--- config.mk ---
export PLATFORM = ihp-sg13g2
export DESIGN_NAME = population_evaluation_scheduler
export DESIGN_NICKNAME = d
export VERILOG_FILES = /design/src/rtl/evo_pkg.sv /design/src/rtl/fitness_adder.sv /design/src/rtl/population_evaluation_scheduler.sv
export SDC_FILE = /design/constraint.sdc
export NUM_CORES = 1
export LEC_CHECK = 0
export BUFFER_PORTS_ARGS = -buffer_cell sg13g2_buf_4
export CORE_MARGIN = 17
export CORE_UTILIZATION = 55
export CTS_BUF_LIST = sg13g2_buf_16
export CTS_CLUSTER_SIZE = 7
export DETAILED_ROUTE_END_ITERATION = 16
export PLACE_DENSITY = 0.75
export SYNTH_ARGS = -nofsm -noshare
export SYNTH_HDL_FRONTEND = slang
export SYNTH_HIERARCHICAL = 1
export SYNTH_SLANG_ARGS = --single-unit
--- constraint.sdc ---
create_clock -name iClock -period 18.6 [get_ports iClock]
set_clock_uncertainty 0.05 [all_clocks]
set_input_delay 2.79 -clock iClock [delete_from_list [all_inputs] [get_ports iClock]]
set_output_delay 2.79 -clock iClock [all_outputs]
set_load 0.1 [all_outputs]
--- src/rtl/evo_pkg.sv ---
`default_nettype none
// ============================================================================
// Module      : evo_pkg
// Description : Shared types and constants for the population evaluation
//               scheduler: error-sum geometry, fitness width, the packed
//               error-sum array type and the scheduler state encoding.
// Ports       : none (package)
// Revision    : 1.0 - initial release
// ============================================================================
package evo_pkg;

   localparam int ERR_LANES = 8;
   localparam int ERR_W     = 32;
   // 8 lanes of 32 bits need 3 extra bits for a wrap-free sum
   localparam int FIT_W     = 35;

   typedef logic [ERR_LANES-1:0][ERR_W-1:0] err_sums_t;

   typedef enum logic [2:0] {
      S_IDLE      = 3'd0,
      S_FLUSH     = 3'd1,
      S_SELECT    = 3'd2,
      S_START     = 3'd3,
      S_WAIT_DONE = 3'd4,
      S_ACCUM     = 3'd5,
      S_ACK       = 3'd6,
      S_FINISH    = 3'd7
   } sched_state_t;

endpackage
`default_nettype wire

--- src/rtl/fitness_adder.sv ---
`default_nettype none
// ============================================================================
// Module      : fitness_adder
// Description : Combinational reduction of the eight 32-bit evaluator error
//               lanes into one 35-bit fitness value (zero-extended sum).
// Ports       : iSums    - captured per-output error sums
//               oFitness - sum of all lanes
// Revision    : 1.0 - initial release
// ============================================================================
module fitness_adder
   import evo_pkg::*;
(
   input  err_sums_t        iSums,
   output logic [FIT_W-1:0] oFitness
);

   always_comb begin
      oFitness = '0;
      for (int i = 0; i < ERR_LANES; i++) begin
         oFitness = oFitness + FIT_W'(iSums[i]);
      end
   end

endmodule
`default_nettype wire

--- src/rtl/population_evaluation_scheduler.sv ---
`default_nettype none
// ============================================================================
// Module      : population_evaluation_scheduler
// Description : Walks the evaluator across one generation of chromosomes:
//               selects each index, starts the evaluator, captures its error
//               sums, writes the reduced fitness to the fitness memory and
//               tracks the lowest fitness seen.
// Ports       : iClock / iReset           - clock, async active-high reset
//               iStartGeneration          - start pulse (ignored when busy)
//               iPopulationSize           - chromosomes to evaluate
//               iStopOnZero               - end early on zero fitness
//               iReadyToProcess           - evaluator idle
//               iDoneProcessing           - evaluator result valid
//               iErrorSums                - evaluator per-output error sums
//               oStartProcessing          - start request to evaluator
//               oDoneProcessingFeedback   - result acknowledge to evaluator
//               oChromSelect              - chromosome under evaluation
//               oFitnessWrEn/Addr/Data    - fitness memory write port
//               oBestIndex / oBestFitness - best chromosome so far
//               oBusy / oGenerationDone   - status and end-of-generation pulse
// Revision    : 1.0 - initial release
// ============================================================================
module population_evaluation_scheduler
   import evo_pkg::*;
#(
   parameter int POP_SIZE = 16,
   parameter int IDX_W    = $clog2(POP_SIZE)
)(
   input  logic             iClock,
   input  logic             iReset,
   input  logic             iStartGeneration,
   input  logic [IDX_W:0]   iPopulationSize,
   input  logic             iStopOnZero,
   input  logic             iReadyToProcess,
   input  logic             iDoneProcessing,
   input  err_sums_t        iErrorSums,
   output logic             oStartProcessing,
   output logic             oDoneProcessingFeedback,
   output logic [IDX_W-1:0] oChromSelect,
   output logic             oFitnessWrEn,
   output logic [IDX_W-1:0] oFitnessAddr,
   output logic [FIT_W-1:0] oFitnessData,
   output logic [IDX_W-1:0] oBestIndex,
   output logic [FIT_W-1:0] oBestFitness,
   output logic             oBusy,
   output logic             oGenerationDone
);

   localparam logic [IDX_W:0] c_popSize = (IDX_W+1)'(POP_SIZE);

   sched_state_t     r_state;
   sched_state_t     w_stateNext;
   logic [IDX_W-1:0] r_index;
   logic [IDX_W-1:0] w_indexInc;
   logic [IDX_W-1:0] w_selectIndex;
   logic [IDX_W-1:0] r_chromSelect;
   logic [IDX_W:0]   r_count;
   logic [IDX_W:0]   w_countClamped;
   logic             r_stopOnZero;
   err_sums_t        r_sums;
   logic [FIT_W-1:0] w_fitness;
   logic [FIT_W-1:0] r_bestFitness;
   logic [IDX_W-1:0] r_bestIndex;
   logic             w_lastIndex;
   logic             w_stopHit;

   fitness_adder u_fitnessAdder (
      .iSums    (r_sums),
      .oFitness (w_fitness)
   );

   assign w_countClamped = (iPopulationSize > c_popSize) ? c_popSize : iPopulationSize;
   assign w_indexInc     = r_index + IDX_W'(1);
   // count is at least 1 whenever ACK is reached, so count-1 never wraps there
   assign w_lastIndex    = ({1'b0, r_index} == (r_count - (IDX_W+1)'(1)));
   assign w_stopHit      = r_stopOnZero && (w_fitness == '0);

   // The selected index is loaded only on entry to SELECT so the evaluator
   // sees a stable chromosome from SELECT through ACK.
   assign w_selectIndex  = (r_state == S_ACK)  ? w_indexInc :
                           (r_state == S_IDLE) ? '0 : r_index;

   // ---------------------------------------------------------------- state
   always_ff @(posedge iClock or posedge iReset) begin
      if (iReset) begin
         r_state <= S_IDLE;
      end else begin
         r_state <= w_stateNext;
      end
   end

   // ------------------------------------------------ next state / outputs
   always_comb begin
      w_stateNext             = r_state;
      oStartProcessing        = 1'b0;
      oDoneProcessingFeedback = 1'b0;
      oFitnessWrEn            = 1'b0;
      oFitnessAddr            = '0;
      oFitnessData            = '0;
      oGenerationDone         = 1'b0;
      oBusy                   = (r_state != S_IDLE);
      oChromSelect            = r_chromSelect;
      oBestIndex              = r_bestIndex;
      oBestFitness            = r_bestFitness;

      case (r_state)
         S_IDLE: begin
            if (iStartGeneration) begin
               if (w_countClamped == '0) begin
                  w_stateNext = S_FINISH;
               end else if (iDoneProcessing) begin
                  // evaluator still holds a result from an aborted run
                  w_stateNext = S_FLUSH;
               end else begin
                  w_stateNext = S_SELECT;
               end
            end
         end
         S_FLUSH: begin
            oDoneProcessingFeedback = 1'b1;
            w_stateNext             = S_SELECT;
         end
         S_SELECT: begin
            w_stateNext = S_START;
         end
         S_START: begin
            oStartProcessing = 1'b1;
            if (iReadyToProcess) begin
               w_stateNext = S_WAIT_DONE;
            end
         end
         S_WAIT_DONE: begin
            if (iDoneProcessing) begin
               w_stateNext = S_ACCUM;
            end
         end
         S_ACCUM: begin
            oFitnessWrEn = 1'b1;
            oFitnessAddr = r_index;
            oFitnessData = w_fitness;
            w_stateNext  = S_ACK;
         end
         S_ACK: begin
            oDoneProcessingFeedback = 1'b1;
            w_stateNext = (w_lastIndex || w_stopHit) ? S_FINISH : S_SELECT;
         end
         S_FINISH: begin
            oGenerationDone = 1'b1;
            w_stateNext     = S_IDLE;
         end
         default: begin
            w_stateNext = S_IDLE;
         end
      endcase
   end

   // ------------------------------------------------------------- datapath
   always_ff @(posedge iClock or posedge iReset) begin
      if (iReset) begin
         r_index       <= '0;
         r_count       <= '0;
         r_stopOnZero  <= 1'b0;
         r_sums        <= '0;
         r_bestFitness <= '0;
         r_bestIndex   <= '0;
         r_chromSelect <= '0;
      end else begin
         case (r_state)
            S_IDLE: begin
               if (iStartGeneration) begin
                  r_count       <= w_countClamped;
                  r_stopOnZero  <= iStopOnZero;
                  r_index       <= '0;
                  r_bestFitness <= '1;
                  r_bestIndex   <= '0;
               end
            end
            S_WAIT_DONE: begin
               if (iDoneProcessing) begin
                  r_sums <= iErrorSums;
               end
            end
            S_ACCUM: begin
               // strict compare: on ties the earlier (lower) index is kept
               if (w_fitness < r_bestFitness) begin
                  r_bestFitness <= w_fitness;
                  r_bestIndex   <= r_index;
               end
            end
            S_ACK: begin
               if (w_stateNext == S_SELECT) begin
                  r_index <= w_indexInc;
               end
            end
            default: begin
            end
         endcase

         if ((w_stateNext == S_SELECT) && (r_state != S_SELECT)) begin
            r_chromSelect <= w_selectIndex;
         end
      end
   end

endmodule
`default_nettype wire

After elaboration in Yosys (flattened, before gate mapping)
Cells that the tools add are included.

operators by class
  magnitude comparators = 2
  add/subtract/negate cells = 9
  equal/unequal tests = 13
  muxes and demuxes = 24
  reduce and logical (&&, ||, !) cells = 14

operators with widths
  kind                 count
  $add 35x32->35       6
  $mux 35              3
  $pmux 35 s2          1
  $logic_not 35->1     1
  $lt 35x35->1         1
  $add 32x32->33       1
  $mux 4               6
  $pmux 3 s8           1
  $pmux 4 s2           2
  $mux 3               5
  $eq 3x3->1 const B   4
  $eq 3x2->1 const B   3
  $reduce_and 3->1     2
  $eq 4x5->1           1
  $gt 5x5->1 const B   1
  $logic_not 5->1      1
  $mux 5               1
  $sub 5x1->5 const B  1
  $add 4x1->4 const B  1
  $mux 1               4
  $ne 2x2->1 const B   2
  $reduce_and 2->1     2
  $reduce_bool 2->1    2
  $eq 3x1->1 const B   1
  8 further kinds      9

storage, ports and cells
  bits in registers = 312
  word-level logic and storage cells = 77
  output and inout bits = 87
  input port bits = 267

Longest topological paths before layout
Gate-level depths: netlist (run 1).

  word-level depth = 15
  depth in mapped cells = 38
  gate-level depth less buffers = 27

Cells and area by module
Netlist (run 1), hierarchy kept.

by module, submodules not included
  module                           times used  area each (um2)  cells each
  population_evaluation_scheduler  1           24679.2          1014
  fitness_adder                    1           20807.8          2059

Worst setup path after synthesis (run 1)
Ideal clock, no wire load.

  path type = register to output
  start point = register r_sums[11] (netlist bit)
  end point = output oFitnessData[29]
  data arrival time = 3.683 ns
  slack = 12.077 ns
  stages on the path, launching flop included = 27
  buffers on the path = 7
  data required time = 15.760 ns
  path through = dfrbpq_1 > buf_8 > xor2_1 > nand3_1 > nor4_2 > a21oi_2 > and3_1 > buf_4 > o21ai_1 > buf_4 > a21o_1 > buf_4 > a21oi_2 > o21ai_1 > buf_2 > a221oi_1 > buf_2 > xnor2_1 > xnor2_1 > a21oi_1 > a221oi_1 > buf_2 > inv_1 > nand2_1 > xnor2_1 > inv_1 > nor3_1

on the way
  cells in the longest elaborated chain, start to end = 8

RTL lines
  item                         RTL line                                source
  from (decl)                  population_evaluation_scheduler.sv:60   err_sums_t r_sums;
  from (signal assigned)       population_evaluation_scheduler.sv:180  r_sums <= iErrorSums;
  $add 32x32->33               fitness_adder.sv:20                     oFitness = oFitness + FIT_W'(iSums[i]);
  $add 35x32->35 (6 in a row)  fitness_adder.sv:20
  net w_fitness[29]            population_evaluation_scheduler.sv:61   logic [FIT_W-1:0] w_fitness;
  $mux 35                      population_evaluation_scheduler.sv:106  case (r_state)
  to (decl)                    population_evaluation_scheduler.sv:42   output logic [FIT_W-1:0] oFitnessData,

The timed path passes the listed nets, and every way through them passes these cells.

Worst setup path in the final report (run 1)
  start point = register r_sums[46] (netlist bit)
  end point = output oFitnessData[26]

The elaborated chain is that of the path after synthesis.

==> flow_metrics.tcl, run 1 <==
set metrics [dict create \
    post-route-period-util 0.3874 \
    finalMaxSlewViolations 0 \
    clk_pin_slew_ns 0.02 \
    core_area_um2 81380 \
    root_buffer "buf_16" \
    post-cts-setup-buffer-count 0 \
    worst_slack_ns 11.39 \
    drtIter0Drc 1525 \
    path_max_fanout 7 \
    grtUsageTotal 0.1141 \
    grt_use_metal3 0.1738 \
    grt_setup_unrepaired "no" \
    ys_ff_latch 312 \
    tns_ns 0 \
    drt-pass1-iter-count 6 \
    clkSinkCount 312 \
    grt_use_metal2 0.2890 \
    gp_congestion 0.5339 \
    grt_pass1_vias 21440 \
    syn-instance-count 3073 \
    path_buf_inv 2 \
    finalSetupViolCount 0 \
    antenna_cells 0 \
    die_w_um 321.6 \
    syn-cell-area_um2 45490 \
    cts_buffer_depth 3 \
    ys.flop_type "dfrbpq_1" \
    ys_types 37 \
    syn_area_per_cell_um2 14.80 \
    cpPeakStageDelay_ns 0.37 \
    worst_path_most_repeated_cell "o21ai_1" \
    grt_use_metal4 0.005673 \
    wl_per_cell_um 27.95 \
    worstSetupStartpointType "flop" \
    reg2reg_to "oBestFitness[3]" \
    crit_type "reg -> out" \
    yosys.area.top_type "dfrbpq_1" \
    worst_r2r_path_depth 30 \
    synth_top_area_share 0.3360 \
    ys_warn_count 4 \
    area_growth_pct 13.27 \
    hold_viol 0 \
    syn_nets 3340 \
    cp_num_cells 22 \
    top_usage_layer "Metal2" \
    grt_pass1_wl_um 143400 \
    crit_family "compound AO/OA/AOI/OAI gates" \
    synthTopCellsByArea "dfrbpq_1 34%, mux2_1 13%, xnor2_1 11%, o21ai_1 4.8%, a21oi_1 3.7%" \
    hold_class "reg -> reg" \
    final_util 0.6332 \
    die_h_um 321.6 \
    die_area_um2 103400 \
    endpoint "oFitnessData[26]" \
    antenna_found_initial 0 \
    fin_crit_ns 7.206 \
    fmax_ghz 0.1388 \
    rows 75 \
    num_vias 21990 \
    tap_cells 0 \
    htree_levels 3 \
    yosysMostFrequentCell "xnor2_1" \
    ys_top_cells_by_count "341 x xnor2_1, 322 x mux2_1, 312 x dfrbpq_1" \
    grt.overflow.total 0 \
    rr_startpoint "r_sums[46]" \
    ant_nets 0 \
    vias_per_cell 6.611 \
    whs_ns 0.2453 \
    wirelength_um 92950 \
    slew_headroom 0.8137 \
    layout.nets 3591 \
    pre_cts_ws_ns 11.72 \
    max-cap-violations 0 \
    io_pins 354 \
    port_buffers 353 \
    tightest_slew_ns 0.4672 \
    crit_arrival_ns 4.37 \
    drv_fanout 0 \
    required_ns 15.76 \
    start_util 0.5590 \
    crit_chain "buf_1 > nand2b_1 > a221oi_1 > a221oi_1 > nor2_1 > o21ai_1 > o21ai_1 > nor3_1 > nor4_1 > xnor2_1 > mux2_1 > nand2_1 > nand3_1 > a21oi_1 > a21oi_2 > o21ai_1 > mux2_1 > a21o_1 > a21oi_1 > xnor2_1 > and2_1 > buf_4" \
    yosysSeqAreaShare 0.3360 \
    grt_max_degree 9 \
    cts_tree "built" \
    drc 0 \
    cp_slowest_cell "a221oi_1" \
    cts-resized-gates 0 \
    insertion_delay_ns 0.28 \
    cts_hold_buffers 0 \
    cts_made_buffers 54 \
    reg2reg_slack_ns 12.97 \
    crit_start "r_sums[46]" \
    drive_gt1_frac 0.1332 \
    cp-end-kind "output pin" \
    dp_hpwl_um 75560 \
    status "complete, no violations" \
]
## kinds of logic (layout without fill, tap and decap cells)
| group | Yosys count | after routing | share of synthesized area |
|---|---|---|---|
| AO/OA/AOI/OAI | 612 | 612 | 0.1373 |
| flip-flops | 312 | 312 | 0.3360 |
| AND/OR/NAND/NOR | 1008 | 1008 | 0.1927 |
| multiplexers | 322 | 322 | 0.1284 |
| XOR/XNOR | 421 | 421 | 0.1343 |
| buffers and inverters | 398 | 651 | 0.07120 |
## worst min-delay path, delay by kind of cell (launching register included)
family,cells,cell delay [ns]
DFF,1,0.18
AOI/OAI and AO/OA,2,0.08
## registers in the layout, summed over array words and instances (netlist names)
name,flops
oChromSelect,4
oBestFitness,35
r_stopOnZero,1
r_sums,256
oBestIndex,4
r_state,3
r_index,4
r_count,5
## cells in the final DEF (no fill, tap or decap), types with 7 or more instances in the layout
cell | netlist | routed
a21o_1 | 66 | 66
a21oi_1 | 187 | 187
a21oi_2 | 10 | 10
a221oi_1 | 56 | 56
a22oi_1 | 49 | 49
and2_1 | 104 | 104
and3_1 | 14 | 14
buf_1 | 202 | 137
buf_16 | 2 | 57
buf_4 | 25 | 353
dfrbpq_1 | 312 | 312
inv_1 | 103 | 103
mux2_1 | 322 | 322
nand2_1 | 214 | 214
nand2b_1 | 88 | 88
nand3_1 | 59 | 59
nand3b_1 | 11 | 11
nand4_1 | 39 | 39
nor2_1 | 232 | 232
nor2b_1 | 48 | 48
nor3_1 | 65 | 65
nor4_1 | 25 | 25
o21ai_1 | 243 | 243
or2_1 | 63 | 63
or3_1 | 13 | 13
or4_1 | 7 | 7
xnor2_1 | 341 | 341
xor2_1 | 80 | 80
## area by class of cell
| type | instances | area, um2 |
|---|---|---|
| flip-flops and latches | 312 | 15280 |
| fillers | 4050 | 29850 |
| multi-input cells | 2363 | 26970 |
| repair buffers | 490 | 6118 |
| clock inverters | 1 | 10.89 |
| inverters | 103 | 560.7 |
| clock buffers | 57 | 2586 |
## layer usage
layer | part of all wire | wire length (um)
Metal2 | 0.53 | 49220
Metal3 | 0.42 | 39240
Metal4 | 0.048 | 4462
Metal5 | 0.00026 | 24
## stage by stage
stage | instance area (um2) | instances
3_5_place_dp | 48930 | 3268
2_1_floorplan | 45490 | 3073
5_1_grt | 51530 | 3326
3_3_place_gp | 48930 | 3268
4_1_cts | 51530 | 3326
6_report | 51530 | 3326
## worst min-delay path by stage
stage                               start         endpoint  slack (ns)  cells after the start
after CTS                 oChromSelect[0]  oChromSelect[0]        0.25                      2
after global routing      oChromSelect[0]  oChromSelect[0]        0.26                      2
final                     oChromSelect[0]  oChromSelect[0]        0.25                      2
after floorplan              r_stopOnZero     r_stopOnZero        0.23                      2
after detailed placement  oChromSelect[0]  oChromSelect[0]        0.24                      2
after global placement    oChromSelect[0]  oChromSelect[0]        0.24                      2
Power of run 1 is left out: the tool's default activity adds up to more than one toggle a clock period on the data nets, which glitch-free logic cannot reach.
==> inputs of run 2 (changes only) <==
clock period = 6.8 ns   (was 18.6 ns; I/O delays follow)
==> run 2 against run 1 <==
  * Core utilization about the same
  * Critical path type is now reg -> reg
  * Non-clock buffer count up 4
  * Cell count is 0.12% higher
==> flow_metrics.tcl, run 2 (synthesis results as in run 1) <==
set metrics [dict create \
    largest_reg_flops 256 \
    finalSetupViolCount 0 \
    core_area_um2 81380 \
    placed_cells 3272 \
    hold_viol 0 \
    htree_levels 3 \
    die_area_um2 103400 \
    wl_per_cell_um 27.81 \
    status "complete, no violations" \
    regArea_um2 15280 \
    vias_per_cell 6.616 \
    wirelength_um 92600 \
    fin_cells 3330 \
    gp_congestion 0.5254 \
    cp-end-kind "flop" \
    die_w_um 321.6 \
    post-cts-setup-buffer-count 0 \
    port_buffers 353 \
    grt_pass1_vias 21490 \
    worstSetupStartpointType "flop" \
    layout.nets 3595 \
    worst_slack_ns 1.324 \
    wl_metal3_um 39180 \
    cts_buffer_depth 3 \
    start_util 0.5590 \
    cpPeakStageDelay_ns 0.36 \
    grt_use_metal2 0.2904 \
    clk_pin_slew_ns 0.02 \
    hold_class "reg -> reg" \
    cts-resized-gates 0 \
    wl_metal4_um 4314 \
    root_buffer "buf_16" \
    drt-pass1-iter-count 5 \
    ant_nets 0 \
    crit_type "reg -> reg" \
    fin_crit_ns 5.476 \
    cts_made_buffers 54 \
    antenna_cells 0 \
    crit_family "compound AO/OA/AOI/OAI gates" \
    final_cell_mix "353 x buf_4, 341 x xnor2_1, 322 x mux2_1" \
    multi_input_area_um2 26970 \
    die_h_um 321.6 \
    drtIter0Drc 1601 \
    tns_ns 0 \
    drt-metal2-wl_um 49110 \
    cts_tree "built" \
    required_ns 6.91 \
    area_growth_pct 13.33 \
    clkSinkCount 312 \
    path_max_fanout 8 \
    drc 0 \
    grt.overflow.total 0 \
    num-fill-cells 4036 \
    tightest_slew_ns 0.4764 \
    insertion_delay_ns 0.29 \
    rows 75 \
    top_usage_layer "Metal2" \
    grt_use_metal4 0.003947 \
    finalMaxSlewViolations 0 \
    grt_use_metal3 0.1727 \
    largest_register "r_sums" \
    grt_pass1_wl_um 142700 \
    final_common_cell "buf_4" \
    grtUsageTotal 0.1138 \
    drv_fanout 0 \
    path_buf_inv 3 \
    io_pins 354 \
    max-cap-violations 0 \
    num_vias 22030 \
    slew_headroom 0.8100 \
    crit_arrival_ns 5.59 \
    post-route-period-util 0.8053 \
    grt_setup_unrepaired "no" \
    fmax_ghz 0.1826 \
    tap_cells 0 \
    dp_hpwl_um 75250 \
    cts_hold_buffers 0 \
    grt_max_degree 9 \
    cp_slowest_cell "a221oi_1" \
    antenna_found_initial 0 \
    drive_gt1_frac 0.1330 \
    reg2reg_slack_ns 1.32 \
    pre_cts_ws_ns 1.441 \
]
run 2: changes by cell type in the layout (fill, tap and decap cells not counted), sizes merged:
cell	delta
buf	+4
run 2: area by class of cell:
class,count,area share
Multi-Input combinational cell,2363,0.5231
Sequential cell,312,0.2965
Timing Repair Buffer,494,0.1192
Clock buffer,57,0.05015
Inverter,103,0.01087
Clock inverter,1,0.0002112
run 2: final timing paths:
kind,startpoint,depth (start not counted),to
worst max-delay path,r_sums[46],29,oBestIndex[1]
worst min-delay path,oChromSelect[0],2,oChromSelect[0]
worst max register to register,r_sums[46],29,oBestIndex[1]
worst min register to register,oChromSelect[0],2,oChromSelect[0]
max in group asynchronous,iReset,8,r_sums[45]
min in group asynchronous,iReset,2,r_sums[186]
run 2: tightest hold or removal path, stage by stage (launching register included):
cell,delay [ns]
dfrbpq_1,0.18
o21ai_1,0.05
o21ai_1,0.04
run 2: routing by layer:
metal	share of wire	up-vias
Metal5	0.000011	-
Metal4	0.047	2
Metal3	0.42	725
Metal2	0.53	10140
Metal1	-	11160
run 2: stage by stage:
step | hold WS [ns] | util | instance area, um2
2_1_floorplan | 0.2291 | - | 45490
3_3_place_gp | 0.2417 | 0.6016 | 48960
3_5_place_dp | 0.2411 | 0.6016 | 48960
4_1_cts | 0.2547 | 0.6335 | 51550
5_1_grt | 0.2759 | 0.6335 | 51550
6_report | 0.2528 | 0.6335 | 51550
Power of run 2 is left out for the same reason.
==> inputs of run 3 (changes only) <==
CORE_UTILIZATION = 54   (was 55)
PLACE_DENSITY = 0.77   (was 0.75)
clock period = 4.72 ns   (was 6.8 ns; I/O delays follow)
==> run 3 against run 2 <==
  * The run now ends with negative setup slack unresolved
  * Register-to-register slack worse by 1.3 ns
  * Critical path depth is 5 higher
  * Wire length is 5.8% higher
  * Flip-flop and latch count stayed put
  * Highest routed layer unchanged
  * Critical endpoint unchanged
  * Global-route usage is 0.051 points higher
  * Cell count is 6.8% higher
  * First-iteration DRC count is 16% higher
  * Final area is 4.7% higher
  * Clock-buffer cell count stayed put
  * Fmax is 16% higher
  * Critical path type unchanged
  * Worst setup slack worse by 1.3 ns
  * Via count is 5.4% higher
  * Largest cell class unchanged
==> flow_metrics.tcl, run 3 (synthesis results as in run 1) <==
set metrics [dict create \
    post-route-period-util 1.001 \
    hold_viol 0 \
    grt_use_metal3 0.1685 \
    slew_headroom 0.7967 \
    insertion_delay_ns 0.29 \
    grt_max_degree 9 \
    final_cell_mix "341 x xnor2_1, 341 x buf_4, 322 x mux2_1" \
    start_util 0.5462 \
    ant_nets 0 \
    clk_pin_slew_ns 0.02 \
    cts_hold_buffers 0 \
    wl_per_cell_um 27.56 \
    max-cap-violations 0 \
    placed_cells 3292 \
    die_h_um 324.2 \
    grtUsageTotal 0.1143 \
    regArea_um2 15300 \
    grt.overflow.total 0 \
    root_buffer "buf_16" \
    largest_register "r_sums" \
    grt_setup_unrepaired "yes" \
    wirelength_um 98000 \
    gp_congestion 0.5538 \
    cts_made_buffers 54 \
    tightest_slew_ns 0.5097 \
    grt_pass1_vias 21670 \
    largest_reg_flops 256 \
    drt-pass1-iter-count 5 \
    die_area_um2 105100 \
    htree_levels 3 \
    rows 76 \
    layout.nets 3821 \
    path_max_fanout 8 \
    cp_slowest_cell "nor3_1" \
    whs_ns 0.2494 \
    grt_pass1_wl_um 146600 \
    fin_crit_ns 4.724 \
    grt_use_metal4 0.008162 \
    top_usage_layer "Metal2" \
    clkSinkCount 312 \
    grt_use_metal2 0.2944 \
    finalSetupViolCount 6 \
    dp_hpwl_um 76690 \
    required_ns 4.83 \
    cpPeakStageDelay_ns 0.27 \
    drive_gt1_frac 0.1555 \
    antenna_cells 0 \
    worst_path_most_repeated_cell "xnor2_1" \
    multi_input_area_um2 27230 \
    crit_type "reg -> reg" \
    vias_per_cell 6.532 \
    area_growth_pct 18.70 \
    hold_class "reg -> reg" \
    die_w_um 324.2 \
    num-fill-cells 4031 \
    num_vias 23230 \
    fmax_ghz 0.2117 \
    status "complete, but fails checks" \
    violations "negative setup slack" \
    crit_arrival_ns 4.83 \
    port_buffers 353 \
    cts_tree "built" \
    antenna_found_initial 0 \
    drv_fanout 0 \
    worstSetupStartpointType "flop" \
    drc 0 \
    cts_buffer_depth 3 \
    pre_cts_ws_ns -0.1828 \
    core_area_um2 83290 \
    tap_cells 0 \
    drtIter0Drc 1854 \
    fin_cells 3556 \
    worst_slack_ns -0.004202 \
    finalMaxSlewViolations 0 \
    cp-end-kind "flop" \
    io_pins 354 \
]
[run 3: critical path, delay by kind of cell (launching register included)]
family                    cells  cell delay [ns]
AOI/OAI and AO/OA            10             1.25
xor gates and xnor gates      5             0.79
buffers and inverters         9             0.94
DFF                           1             0.21
muxes                         1             0.15
and+or+nand+nor               9             1.22
[run 3: layout make-up]
type                    instances  area share
clock buffers                  57     0.04788
clock inverters                 1   0.0002016
inverters                     103     0.01059
multi-input cells            2363      0.5043
flip-flops and latches        312      0.2833
repair buffers                720      0.1538
[run 3: timing repair]
action / 4_1_cts / 5_1_grt
gates cloned: 0 / 0
pin swaps: 23 / 118
setup buffers: 38 / 168
setup endpoints to repair: 60 / 69
resized for setup: 9 / 97
hold endpoints to repair: 0 / 0
[run 3: through the flow]
step                      utilization  TNS [ns]  area, um2
final                          0.6483  -0.01566      53990
after floorplan                     -         0      45490
after global placement         0.5899   -0.8392      49130
after detailed placement       0.5899    -5.728      49130
after CTS                      0.6253         0      52080
after global routing           0.6483    -16.04      53990
[run 3: per-layer routing]
layer	wire [um]	up-vias
Metal5	138	-
Metal4	6549	18
Metal3	39910	996
Metal2	51400	10590
Metal1	-	11620
[run 3: worst paths after layout]
| path | from | endpoint | slack [ns] | cells after the start |
|---|---|---|---|---|
| worst max-delay path | r_sums[96] | oBestIndex[1] | -0.004 | 34 |
| worst min-delay path | oChromSelect[0] | oChromSelect[0] | 0.25 | 2 |
| worst max register to register | r_sums[96] | oBestIndex[1] | -0.004 | 34 |
| worst min register to register | oChromSelect[0] | oChromSelect[0] | 0.25 | 2 |
| max in group asynchronous | iReset | r_sums[26] | 2.71 | 7 |
| min in group asynchronous | iReset | oBestFitness[16] | 0.91 | 3 |
Power of run 3 is left out for the same reason.
